## config.mk

```make
export PLATFORM = asap7
export DESIGN_NAME = core_frame_loader
export DESIGN_NICKNAME = d
export VERILOG_FILES = /design/src/rtl/core_frame_loader.sv
export SDC_FILE = /design/constraint.sdc
export NUM_CORES = 1
export LEC_CHECK = 0
export BUFFER_PORTS_ARGS = -buffer_cell BUFx2_ASAP7_75t_R
export CORE_ASPECT_RATIO = 1.5
export CORE_MARGIN = 1.2
export CORE_UTILIZATION = 56
export CORNER = TC
export CTS_BUF_LIST = BUFx8_ASAP7_75t_R
export CTS_CLUSTER_SIZE = 10
export DETAILED_ROUTE_END_ITERATION = 10
export PLACE_DENSITY = 0.88
export SLEW_MARGIN = 20
export SYNTH_ARGS = -nofsm -noshare
export SYNTH_HDL_FRONTEND = slang
export SYNTH_SLANG_ARGS = --single-unit
```

## constraint.sdc

```tcl
# times in ps, capacitances in fF
create_clock -name clk_i -period 240 [get_ports clk_i]
set_input_delay 24 -clock clk_i [delete_from_list [all_inputs] [get_ports clk_i]]
set_output_delay 24 -clock clk_i [all_outputs]
set_load 0.5 [all_outputs]
```

## src/rtl/core_frame_loader.sv

```systemverilog
// rtl/core_frame_loader.sv - per-core receiver that assembles broadcast instruction chunks into one frame
// Optional protocol checking (expected index, sticky load_err) under CORE_FRAME_LOADER_CHECK_EN.
module core_frame_loader #(
  parameter int LOAD_TIME  = 4,
  parameter int CNT_W      = 2,
  parameter int INSN_BUS_W = 64,
  parameter int REG_W      = 8
) (
  input  logic                            clk_i,
  input  logic                            rst_ni,
  input  logic                            start_i,
  input  logic [CNT_W-1:0]                load_cnt_i,
  input  logic [INSN_BUS_W-1:0]           insn_data_i,
  input  logic                            init_r0_en_i,
  input  logic [REG_W-1:0]                init_r0_i,
  output logic                            ready_o,
  output logic                            frame_valid_o,
  output logic [LOAD_TIME*INSN_BUS_W-1:0] frame_data_o,
  output logic                            frame_r0_we_o,
  output logic [REG_W-1:0]                frame_r0_o,
  input  logic                            frame_ready_i,
  input  logic                            core_done_i,
  output logic                            load_err_o
);

  typedef enum logic [1:0] {S_IDLE, S_LOAD, S_HANDOFF, S_EXEC} state_e;

  state_e                          state_q, state_d;
  logic                            ready_q, ready_d;
  logic                            valid_q, valid_d;
  logic [LOAD_TIME*INSN_BUS_W-1:0] frame_q, frame_d;
  logic                            r0_we_q, r0_we_d;
  logic [REG_W-1:0]                r0_q, r0_d;

  logic [31:0] cnt_ext;
  logic        cnt_ok, cnt_last, accepting, wr_en;

  assign cnt_ext   = 32'(load_cnt_i);
  assign cnt_ok    = cnt_ext < 32'(LOAD_TIME);
  assign cnt_last  = cnt_ext == 32'(LOAD_TIME - 1);
  assign accepting = (state_q == S_IDLE) || (state_q == S_LOAD);
  assign wr_en     = accepting && start_i && cnt_ok;

  always_comb begin
    state_d = state_q;
    frame_d = frame_q;
    r0_we_d = r0_we_q;
    r0_d    = r0_q;
    case (state_q)
      S_IDLE:    if (start_i) state_d = cnt_last ? S_HANDOFF : S_LOAD;
      S_LOAD:    if (start_i && cnt_last) state_d = S_HANDOFF;
      S_HANDOFF: if (frame_ready_i) state_d = S_EXEC;
      S_EXEC:    if (core_done_i) state_d = S_IDLE;
      default:   state_d = S_IDLE;
    endcase
    if (wr_en) begin
      for (int k = 0; k < LOAD_TIME; k++) begin
        if (cnt_ext == 32'(k)) frame_d[k*INSN_BUS_W +: INSN_BUS_W] = insn_data_i;
      end
    end
    // R0 init travels with the chunk that completes the frame
    if (accepting && start_i && cnt_last) begin
      r0_we_d = init_r0_en_i;
      r0_d    = init_r0_i;
    end
    ready_d = (state_d == S_IDLE) || (state_d == S_LOAD);
    valid_d = (state_d == S_HANDOFF);
  end

  always_ff @(posedge clk_i or negedge rst_ni) begin
    if (!rst_ni) begin
      state_q <= S_IDLE;
      ready_q <= 1'b1;
      valid_q <= 1'b0;
      frame_q <= '0;
      r0_we_q <= 1'b0;
      r0_q    <= '0;
    end else begin
      state_q <= state_d;
      ready_q <= ready_d;
      valid_q <= valid_d;
      frame_q <= frame_d;
      r0_we_q <= r0_we_d;
      r0_q    <= r0_d;
    end
  end

  assign ready_o       = ready_q;
  assign frame_valid_o = valid_q;
  assign frame_data_o  = frame_q;
  assign frame_r0_we_o = r0_we_q;
  assign frame_r0_o    = r0_q;

`ifdef CORE_FRAME_LOADER_CHECK_EN
  logic [CNT_W-1:0] exp_q, exp_d;
  logic             err_q, err_d;

  always_comb begin
    exp_d = exp_q;
    err_d = err_q;
    if (start_i) begin
      if (!accepting || !cnt_ok || (load_cnt_i != exp_q)) err_d = 1'b1;
      // resynchronise to the observed index so one slip reports once
      if (wr_en) exp_d = cnt_last ? '0 : CNT_W'(load_cnt_i + 1'b1);
    end
  end

  always_ff @(posedge clk_i or negedge rst_ni) begin
    if (!rst_ni) begin
      exp_q <= '0;
      err_q <= 1'b0;
    end else begin
      exp_q <= exp_d;
      err_q <= err_d;
    end
  end

  assign load_err_o = err_q;
`else
  assign load_err_o = 1'b0;
`endif

endmodule

```

==> results.json, run 1 <==
{
  "crit_chain": "AND4x2, BUFx10, AND2x2, AO21x2",
  "drv_cap": 0,
  "syn_area_um2": 175,
  "setup_viol": 41,
  "die_area_um2": 406,
  "cts_tree": "done",
  "yosysWarningCount": 1,
  "clk_path_buf_depth": 3,
  "dr_total_vias": 15200,
  "antenna_left": 0,
  "yosysUniqueCellTypes": 23,
  "setup_tns_ps": -252,
  "worst_slack_ps": -15.3,
  "status": "complete, but fails checks",
  "placement.io_buffers": 346,
  "initial_core_util": 0.572,
  "violations": "negative setup slack",
  "power_mw": 5.98,
  "ir_drop_uv": 9440,
  "yosys-top-cells-area": "DFFASRHQNx1 (58%), AO21x2 (9.8%), AND4x1 (7.5%)",
  "hold_ws_ps": 3.54,
  "place_inst": 1906,
  "dr.pass1.iters": 4,
  "cp_data_arrival_time_ps": 322,
  "power.leakage_nw": 165,
  "die_w_um": 16.8,
  "cts.clk_slew.worst_paths_ps": 15,
  "fin_crit_ps": 255,
  "post_drt_wl_per_cell_um": 2.47,
  "synthAdderAreaFrac": 0,
  "synth-xor-area-share": 0,
  "worstMarginPinSlew_ps": 100,
  "fin_area_um2": 235,
  "finalWirelength_um": 5280,
  "insertion_delay_ps": 85,
  "layout-area-overhead-vs-synth_pct": 34.2,
  "slew_viol_final": 0,
  "syn_inst": 1183,
  "drt_iter0_markers": 399,
  "finClkSkew_ps": 4.69,
  "core_area_um2": 306,
  "ys.flop_type": "DFFASRHQNx1",
  "synth_comb_area_leader": "simple AND/OR/NAND/NOR gates",
  "slowest_stage": "DFFASRHQNx1",
  "fin_crit_sh": 1.06,
  "hp-class": "input port to flip-flop",
  "die_y_um": 24.1,
  "rsz0062_at_grt": "yes",
  "cp-start-kind": "flip-flop",
  "synth_top_area_share": 0.582,
  "min_from": "insn_data_i[38]",
  "nNetsFinal": 2057,
  "criticalPathCategory": "flip-flop to flip-flop",
  "async_flop_share": 1.00,
  "gr-total-overflow": 0,
  "grt_first_pass_wirelength_um": 7850,
  "synth_top_area_cell": "DFFASRHQNx1",
  "grt_usage": 0.152,
  "synth.avg_cell_area_um2": 0.148,
  "htreeDepth": 1,
  "grt_pass1_vias": 13900,
  "startpoint": "state_q[1]$_DFF_PN0_",
  "fin_cells": 2138,
  "end_kind": "flip-flop",
  "post-route-util": 0.768,
  "ys_top_cells_by_count": "INVx1 (273), DFFASRHQNx1 (269), AO21x2 (169)",
  "cp.required_ps": 307,
  "cp_slowest_stage_delay_ps": 76,
  "gp_congestion": 0.585,
  "m4_length_um": 892,
  "synthSimpleGateAreaFrac": 0.150,
  "cp.buffers_inverters": 1,
  "placed_area_um2": 214,
  "avgViaCountPerCell": 7.11,
  "cellPowerDensity_mw_per_mm2": 25400,
  "cp_top_family": "simple AND/OR/NAND/NOR gates",
  "synth_seq_cells": 269,
  "m2_length_um": 1370,
  "rr_startpoint": "state_q[1]$_DFF_PN0_",
  "hold_viol": 0,
  "ioPinCount": 348,
  "drive_gt1_frac": 0.440,
  "cts-root-buf": "BUFx8",
  "dr_wl_m3_um": 2690,
  "cp_max_fo": 32,
  "hpwl_um": 3340,
  "grt_start_max_net_pins": 65,
  "synth_compound_area_frac": 0.148,
  "numCtsBuffers": 31,
  "place_ws_ps": -0.307,
  "max_clock_freq_ghz": 3.92,
  "drc_errors": 0,
  "row_count": 79,
  "antenna_cells": 0,
  "yosysMostFrequentCell": "INVx1",
  "maxSlewHeadroom": 0.687,
  "yosysSeqAreaShare": 0.582,
  "cts_sinks": 269
}
[path summary, 6_finish.rpt]
path / depth (start not counted) / endpoint / slack (ps)
worst max register to register: 4 / frame_data_o[251]$_DFFE_PN0P_ / -15
worst min register to register: 2 / frame_data_o[0]$_DFFE_PN0P_ / 70
min in group asynchronous: 5 / frame_data_o[51]$_DFFE_PN0P_ / 16
max in group asynchronous: 5 / ready_o$_DFF_PN1_ / 146
worst max-delay path: 4 / frame_data_o[251]$_DFFE_PN0P_ / -15
worst min-delay path: 4 / frame_data_o[230]$_DFFE_PN0P_ / 4
[cell usage in the layout (no fill, tap or decap), drive strengths merged]
cell,netlist,routed
AND3,66,66
TIEHI,1,269
DFFASRHQN,269,269
AO21,262,262
TIELO,1,1
OA21,4,4
NOR2,2,2
BUF,93,617
OAI21,1,1
NAND2,3,3
AND4,129,129
AND2,71,72
AOI21,1,1
INV,273,277
OR2,3,3
OR3,4,4
[flip-flops by register name, indices dropped and copies added (netlist names)]
| signal | count |
|---|---|
| frame_r0_we_o | 1 |
| frame_r0_o | 8 |
| ready_o | 1 |
| frame_valid_o | 1 |
| frame_data_o | 256 |
| state_q | 2 |
[timing repair]
| action | CTS | global route |
|---|---|---|
| endpoints found under the hold margin | 333 | 2 |
| endpoints found under the setup margin | 58 | 201 |
| pin swaps | 1 | 15 |
| setup buffers | 1 | 2 |
| gates cloned | 0 | 2 |
| hold buffers | 190 | 1 |
[cells by family (layout without fill, tap and decap cells)]
kind of cell,Yosys count,count (layout)
buffers and inverters,366,894
AND/OR/NAND/NOR,278,279
flip-flops,269,269
AO/OA/AOI/OAI,268,268
other,2,270
[where the power goes]
group / internal [mW] / leakage, nW / total [mW] / switching [mW]
Combinational: 1.38 / 111 / 2.58 / 1.20
Sequential: 2.29 / 45.5 / 2.51 / 0.221
Clock: 0.455 / 7.84 / 0.897 / 0.442
Total: 4.12 / 165 / 5.98 / 1.86
[layout make-up]
class / count / area (um2)
inverter: 273 / 12.0
sequential: 269 / 102
timing repair buffer: 585 / 46.4
clock inverter: 4 / 0.233
clock buffer: 32 / 5.60
tap: 158 / 4.61
tie: 270 / 11.8
multi-input combinational: 547 / 52.8
fill: 1158 / 71.0
[tightest hold or removal path, delay by kind of cell]
family	cells	cell delay [ps]
AOI/OAI and AO/OA	1	24
buffers and inverters	3	53
[routing by layer]
layer,share of wire,vias up,GRT usage
M7,0,-,0
M6,0.0013,0,0.00138
M5,0.061,4,0.0574
M4,0.17,323,0.0518
M3,0.51,1868,0.327
M2,0.26,7900,0.306
M1,-,5097,-
(Power assumes the default switching activity.)
==> run 2: changes to the inputs <==
--- a/config.mk
+++ b/config.mk
@@ -14,6 +14,7 @@
 export CTS_CLUSTER_SIZE = 10
 export DETAILED_ROUTE_END_ITERATION = 10
 export PLACE_DENSITY = 0.88
+export REMOVE_ABC_BUFFERS = 1
 export SLEW_MARGIN = 20
 export SYNTH_ARGS = -nofsm -noshare
 export SYNTH_HDL_FRONTEND = slang
==> constraint.sdc (replaced) <==
# times in ps, capacitances in fF
create_clock -name clk_i -period 240 [get_ports clk_i]
set_input_delay 24 -clock clk_i [delete_from_list [all_inputs] [get_ports clk_i]]
set_output_delay 24 -clock clk_i [all_outputs]
set_load 5 [all_outputs]
==> results.json, run 2 (synthesis gave the netlist of run 1 again) <==
{
  "cts_tree": "done",
  "rsz0062_at_grt": "yes",
  "cp_max_fo": 33,
  "grt_usage": 0.153,
  "cellPowerDensity_mw_per_mm2": 30600,
  "grt_pass1_vias": 14100,
  "min_from": "insn_data_i[38]",
  "drv_cap": 0,
  "clk_path_buf_depth": 3,
  "drive_gt1_frac": 0.435,
  "cts-root-buf": "BUFx8",
  "hold_path_depth": 4,
  "hold_viol": 0,
  "post-route-util": 0.761,
  "setup_tns_ps": -55.4,
  "worst_slack_ps": -4.41,
  "dr_total_vias": 15100,
  "gr-total-overflow": 0,
  "power.leakage_nw": 162,
  "hpwl_um": 3300,
  "cp-start-kind": "flip-flop",
  "grt_first_pass_wirelength_um": 7920,
  "hold_end": "frame_data_o[230]$_DFFE_PN0P_",
  "antenna_cells": 0,
  "slew_viol_final": 0,
  "antenna_left": 0,
  "largest_register_ffs": 256,
  "placement.io_buffers": 346,
  "numCtsBuffers": 30,
  "fin_crit_sh": 1.02,
  "r2r_setup_slack_ps": -4,
  "nNetsFinal": 2040,
  "maxSlewHeadroom": 0.566,
  "row_count": 79,
  "hold_ws_ps": 4.51,
  "avgViaCountPerCell": 7.12,
  "insertion_delay_ps": 84,
  "cts_sinks": 269,
  "finClkSkew_ps": 4.95,
  "ir_drop_uv": 14600,
  "htreeDepth": 1,
  "criticalPathCategory": "flip-flop to flip-flop",
  "die_w_um": 16.8,
  "die_y_um": 24.1,
  "end_kind": "flip-flop",
  "drc_errors": 0,
  "layout-area-overhead-vs-synth_pct": 33.1,
  "violations": "negative setup slack",
  "max_clock_freq_ghz": 4.09,
  "cts.clk_slew.worst_paths_ps": 15,
  "finalWirelength_um": 5250,
  "grt_start_max_net_pins": 73,
  "initial_core_util": 0.572,
  "status": "complete, but fails checks",
  "ioPinCount": 348,
  "final_cell_mix": "BUFx2 (524), INVx1 (272), DFFASRHQNx1 (269), TIEHIx1 (269), AO21x2 (169)",
  "drt_iter0_markers": 420,
  "cp_data_arrival_time_ps": 311,
  "post_drt_wl_per_cell_um": 2.48,
  "nFillCells": 1135,
  "die_area_um2": 406,
  "ff2ff_path_depth": 5,
  "core_area_um2": 306,
  "worstMarginPinSlew_ps": 139,
  "cp.required_ps": 306,
  "fin_crit_ps": 244,
  "hp-class": "input port to flip-flop",
  "rr_startpoint": "state_q[1]$_DFF_PN0_",
  "setup_viol": 27,
  "gp_congestion": 0.584,
  "dr.pass1.iters": 4,
  "power_mw": 7.14,
  "worst_r2r_endpoint": "frame_data_o[220]$_DFFE_PN0P_",
  "final_common_cell": "BUFx2"
}
## run 2: changes by cell type in the layout (fill, tap and decap cells not counted), sizes merged
cell  before  now
BUF      617  601
AND2      72   71
INV      277  274
## run 2: metrics by stage
stage	std cells	area (um2)	setup WS, ps
4_1_cts	2116	233	4.35
2_1_floorplan	1358	178	-204
3_3_place_gp	1904	214	13.0
3_5_place_dp	1904	214	9.15
5_1_grt	2118	233	-10.5
6_report	2118	233	-4.41
## run 2: power by group
group | internal (mW) | switching (mW)
Clock | 0.437 | 0.421
Sequential | 2.29 | 0.216
Combinational | 1.38 | 2.40
Total | 4.10 | 3.04
## run 2: critical path: stages, from the launching register on
cell and delay (ps):
DFFASRHQNx1 66, BUFx3 25, AND4x1 37, BUFx6f 36, OR2x2 31, OA21x2 22
## run 2: layout make-up
cell class,count,area [um2],share of cell area
clock buffer,31,5.42,0.0232
clock inverter,1,0.0437,0.000187
inverter,273,12.0,0.0513
multi-input combinational,546,52.5,0.225
sequential,269,102,0.437
tap,158,4.61,0.0197
tie,270,11.8,0.0506
timing repair buffer,570,45.0,0.193
## run 2: metal layers
layer | vias to the layer above | global-route usage | routed length (um)
M1 | 5059 | - | -
M2 | 7869 | 0.296 | 1310
M3 | 1871 | 0.343 | 2760
M4 | 291 | 0.0506 | 874
M5 | 0 | 0.0549 | 308
M6 | 0 | 0 | 0
M7 | - | 0 | 0
## run 2: how the worst max path moves through the flow
stage | endpoint | from
floorplan | frame_data_o[100]$_DFFE_PN0P_ | load_cnt_i[0]
finish | frame_data_o[220]$_DFFE_PN0P_ | state_q[1]$_DFF_PN0_
detailed placement | frame_data_o[131]$_DFFE_PN0P_ | state_q[1]$_DFF_PN0_
global placement | frame_data_o[126]$_DFFE_PN0P_ | state_q[1]$_DFF_PN0_
global route | state_q[0]$_DFF_PN0_ | state_q[1]$_DFF_PN0_
CTS | frame_data_o[126]$_DFFE_PN0P_ | state_q[1]$_DFF_PN0_
## run 2: repair_timing
item,in CTS,in global routing
setup buffers,0,1
hold buffers,180,0
endpoints found under the setup margin,0,68
hold endpoints to repair,335,0
==> run 3: changes to the inputs <==
--- a/config.mk
+++ b/config.mk
@@ -13,7 +13,7 @@
 export CTS_BUF_LIST = BUFx8_ASAP7_75t_R
 export CTS_CLUSTER_SIZE = 10
 export DETAILED_ROUTE_END_ITERATION = 10
-export PLACE_DENSITY = 0.88
+export PLACE_DENSITY = 0.84
 export REMOVE_ABC_BUFFERS = 1
 export SLEW_MARGIN = 20
 export SYNTH_ARGS = -nofsm -noshare
==> results.json, run 3 (synthesis gave the netlist of run 1 again) <==
{
  "dr_total_vias": 14800,
  "antenna_cells": 0,
  "fin_crit_sh": 1.01,
  "cp_slowest_stage_delay_ps": 72,
  "end_kind": "flip-flop",
  "postCtsSetupRepairBufs": 0,
  "grt_first_pass_wirelength_um": 7570,
  "cts_tree": "done",
  "cp-start-kind": "flip-flop",
  "crit_chain": "AND4x2, BUFx12f, AND2x2, AO21x2",
  "worstMarginPinSlew_ps": 132,
  "dr.pass1.iters": 5,
  "hp-class": "input port to flip-flop",
  "hold_viol": 0,
  "drt_iter0_markers": 408,
  "violations": "negative setup slack",
  "gr-total-overflow": 0,
  "insertion_delay_ps": 85,
  "numCtsBuffers": 30,
  "rsz0062_at_grt": "yes",
  "final_common_cell": "BUFx2",
  "slowest_stage": "DFFASRHQNx1",
  "maxSlewHeadroom": 0.587,
  "fin_area_um2": 231,
  "cts_sinks": 269,
  "finalWirelength_um": 4980,
  "placed_area_um2": 213,
  "place_ws_ps": 7.80,
  "post_drt_wl_per_cell_um": 2.36,
  "ioPinCount": 348,
  "clk_path_buf_depth": 3,
  "cts.clk_slew.worst_paths_ps": 16,
  "cellPowerDensity_mw_per_mm2": 30600,
  "die_area_um2": 406,
  "htreeDepth": 1,
  "final_cell_mix": "BUFx2 (516), INVx1 (272), DFFASRHQNx1 (269), TIEHIx1 (269), AO21x2 (169)",
  "power_mw": 7.09,
  "setup_viol": 17,
  "fin_crit_ps": 243,
  "grt_pass1_vias": 13600,
  "cts-root-buf": "BUFx8",
  "power.leakage_nw": 159,
  "cp.required_ps": 304,
  "ir_drop_uv": 15900,
  "layout-area-overhead-vs-synth_pct": 32.0,
  "max_clock_freq_ghz": 4.11,
  "drv_cap": 0,
  "worst_slack_ps": -3.41,
  "grt_start_max_net_pins": 67,
  "avgViaCountPerCell": 7.01,
  "placement.io_buffers": 346,
  "gp_congestion": 0.573,
  "die_w_um": 16.8,
  "antenna_left": 0,
  "grt_usage": 0.145,
  "drc_errors": 0,
  "cp_max_fo": 37,
  "nFillCells": 1286,
  "finClkSkew_ps": 5.81,
  "core_area_um2": 306,
  "die_y_um": 24.1,
  "nNetsFinal": 2029,
  "row_count": 79,
  "drive_gt1_frac": 0.432,
  "slew_viol_final": 0,
  "cp_data_arrival_time_ps": 308,
  "initial_core_util": 0.572,
  "largest_register_ffs": 256,
  "hpwl_um": 3310,
  "criticalPathCategory": "flip-flop to flip-flop",
  "status": "complete, but fails checks",
  "hold_path_depth": 6,
  "ff2ff_path_depth": 4
}
-- run 3: cell types whose count changed in the layout (fill, tap and decap cells not counted), sizes merged --
cell,before,now
BUF,601,590
-- run 3: what timing repair did --
item,CTS,global route
hold buffers,170,2
endpoints found under the setup margin,0,82
endpoints found under the hold margin,335,2
-- run 3: worst paths after layout --
kind / end / slack (ps) / from
worst max register to register: frame_data_o[194]$_DFFE_PN0P_ / -3 / state_q[1]$_DFF_PN0_
worst min-delay path: frame_valid_o$_DFF_PN0_ / 4 / frame_ready_i
max in group asynchronous: ready_o$_DFF_PN1_ / 125 / rst_ni
min in group asynchronous: frame_data_o[133]$_DFFE_PN0P_ / 14 / rst_ni
worst min register to register: frame_data_o[60]$_DFFE_PN0P_ / 69 / frame_data_o[60]$_DFFE_PN0P_
worst max-delay path: frame_data_o[194]$_DFFE_PN0P_ / -3 / state_q[1]$_DFF_PN0_
-- run 3: where the power goes --
group / total (mW) / internal [mW] / switching [mW]
Sequential: 2.50 / 2.29 / 0.214
Clock: 0.865 / 0.437 / 0.428
Combinational: 3.72 / 1.36 / 2.37
Total: 7.09 / 4.08 / 3.01
-- run 3: through the flow --
stage / hold WS, ps / utilization / cells / setup TNS [ps]
4_1_cts: 0.0479 / 0.754 / 2105 / 0
2_1_floorplan: -2.67 / - / 1358 / -46826
6_report: 3.86 / 0.755 / 2107 / -33.9
3_5_place_dp: 42.3 / 0.695 / 1903 / 0
3_3_place_gp: 43.2 / 0.695 / 1903 / 0
5_1_grt: 2.12 / 0.755 / 2107 / -10.9
-- run 3: layer usage --
layer  vias to the layer above  routed length, um  global-route usage
M7                           -                  0                   0
M4                         242                810              0.0492
M1                        5037                  -                   -
M6                           0                  0                   0
M2                        7817               1340               0.295
M5                           2                260              0.0473
M3                        1671               2570               0.317
-- run 3: cell type report --
class / instances / area [um2] / share of cell area
multi-input combinational: 546 / 52.5 / 0.227
clock buffer: 31 / 5.42 / 0.0234
sequential: 269 / 102 / 0.441
inverter: 273 / 12.0 / 0.0517
clock inverter: 1 / 0.0437 / 0.000189
timing repair buffer: 559 / 43.1 / 0.186
tap: 158 / 4.61 / 0.0199
tie: 270 / 11.8 / 0.0510
-- run 3: critical path, delay by kind of cell (launching register included) --
kind	cells	cell delay (ps)
AOI/OAI and AO/OA	1	16
and+or+nand+nor	2	83
DFF	1	72
buffers and inverters	1	26
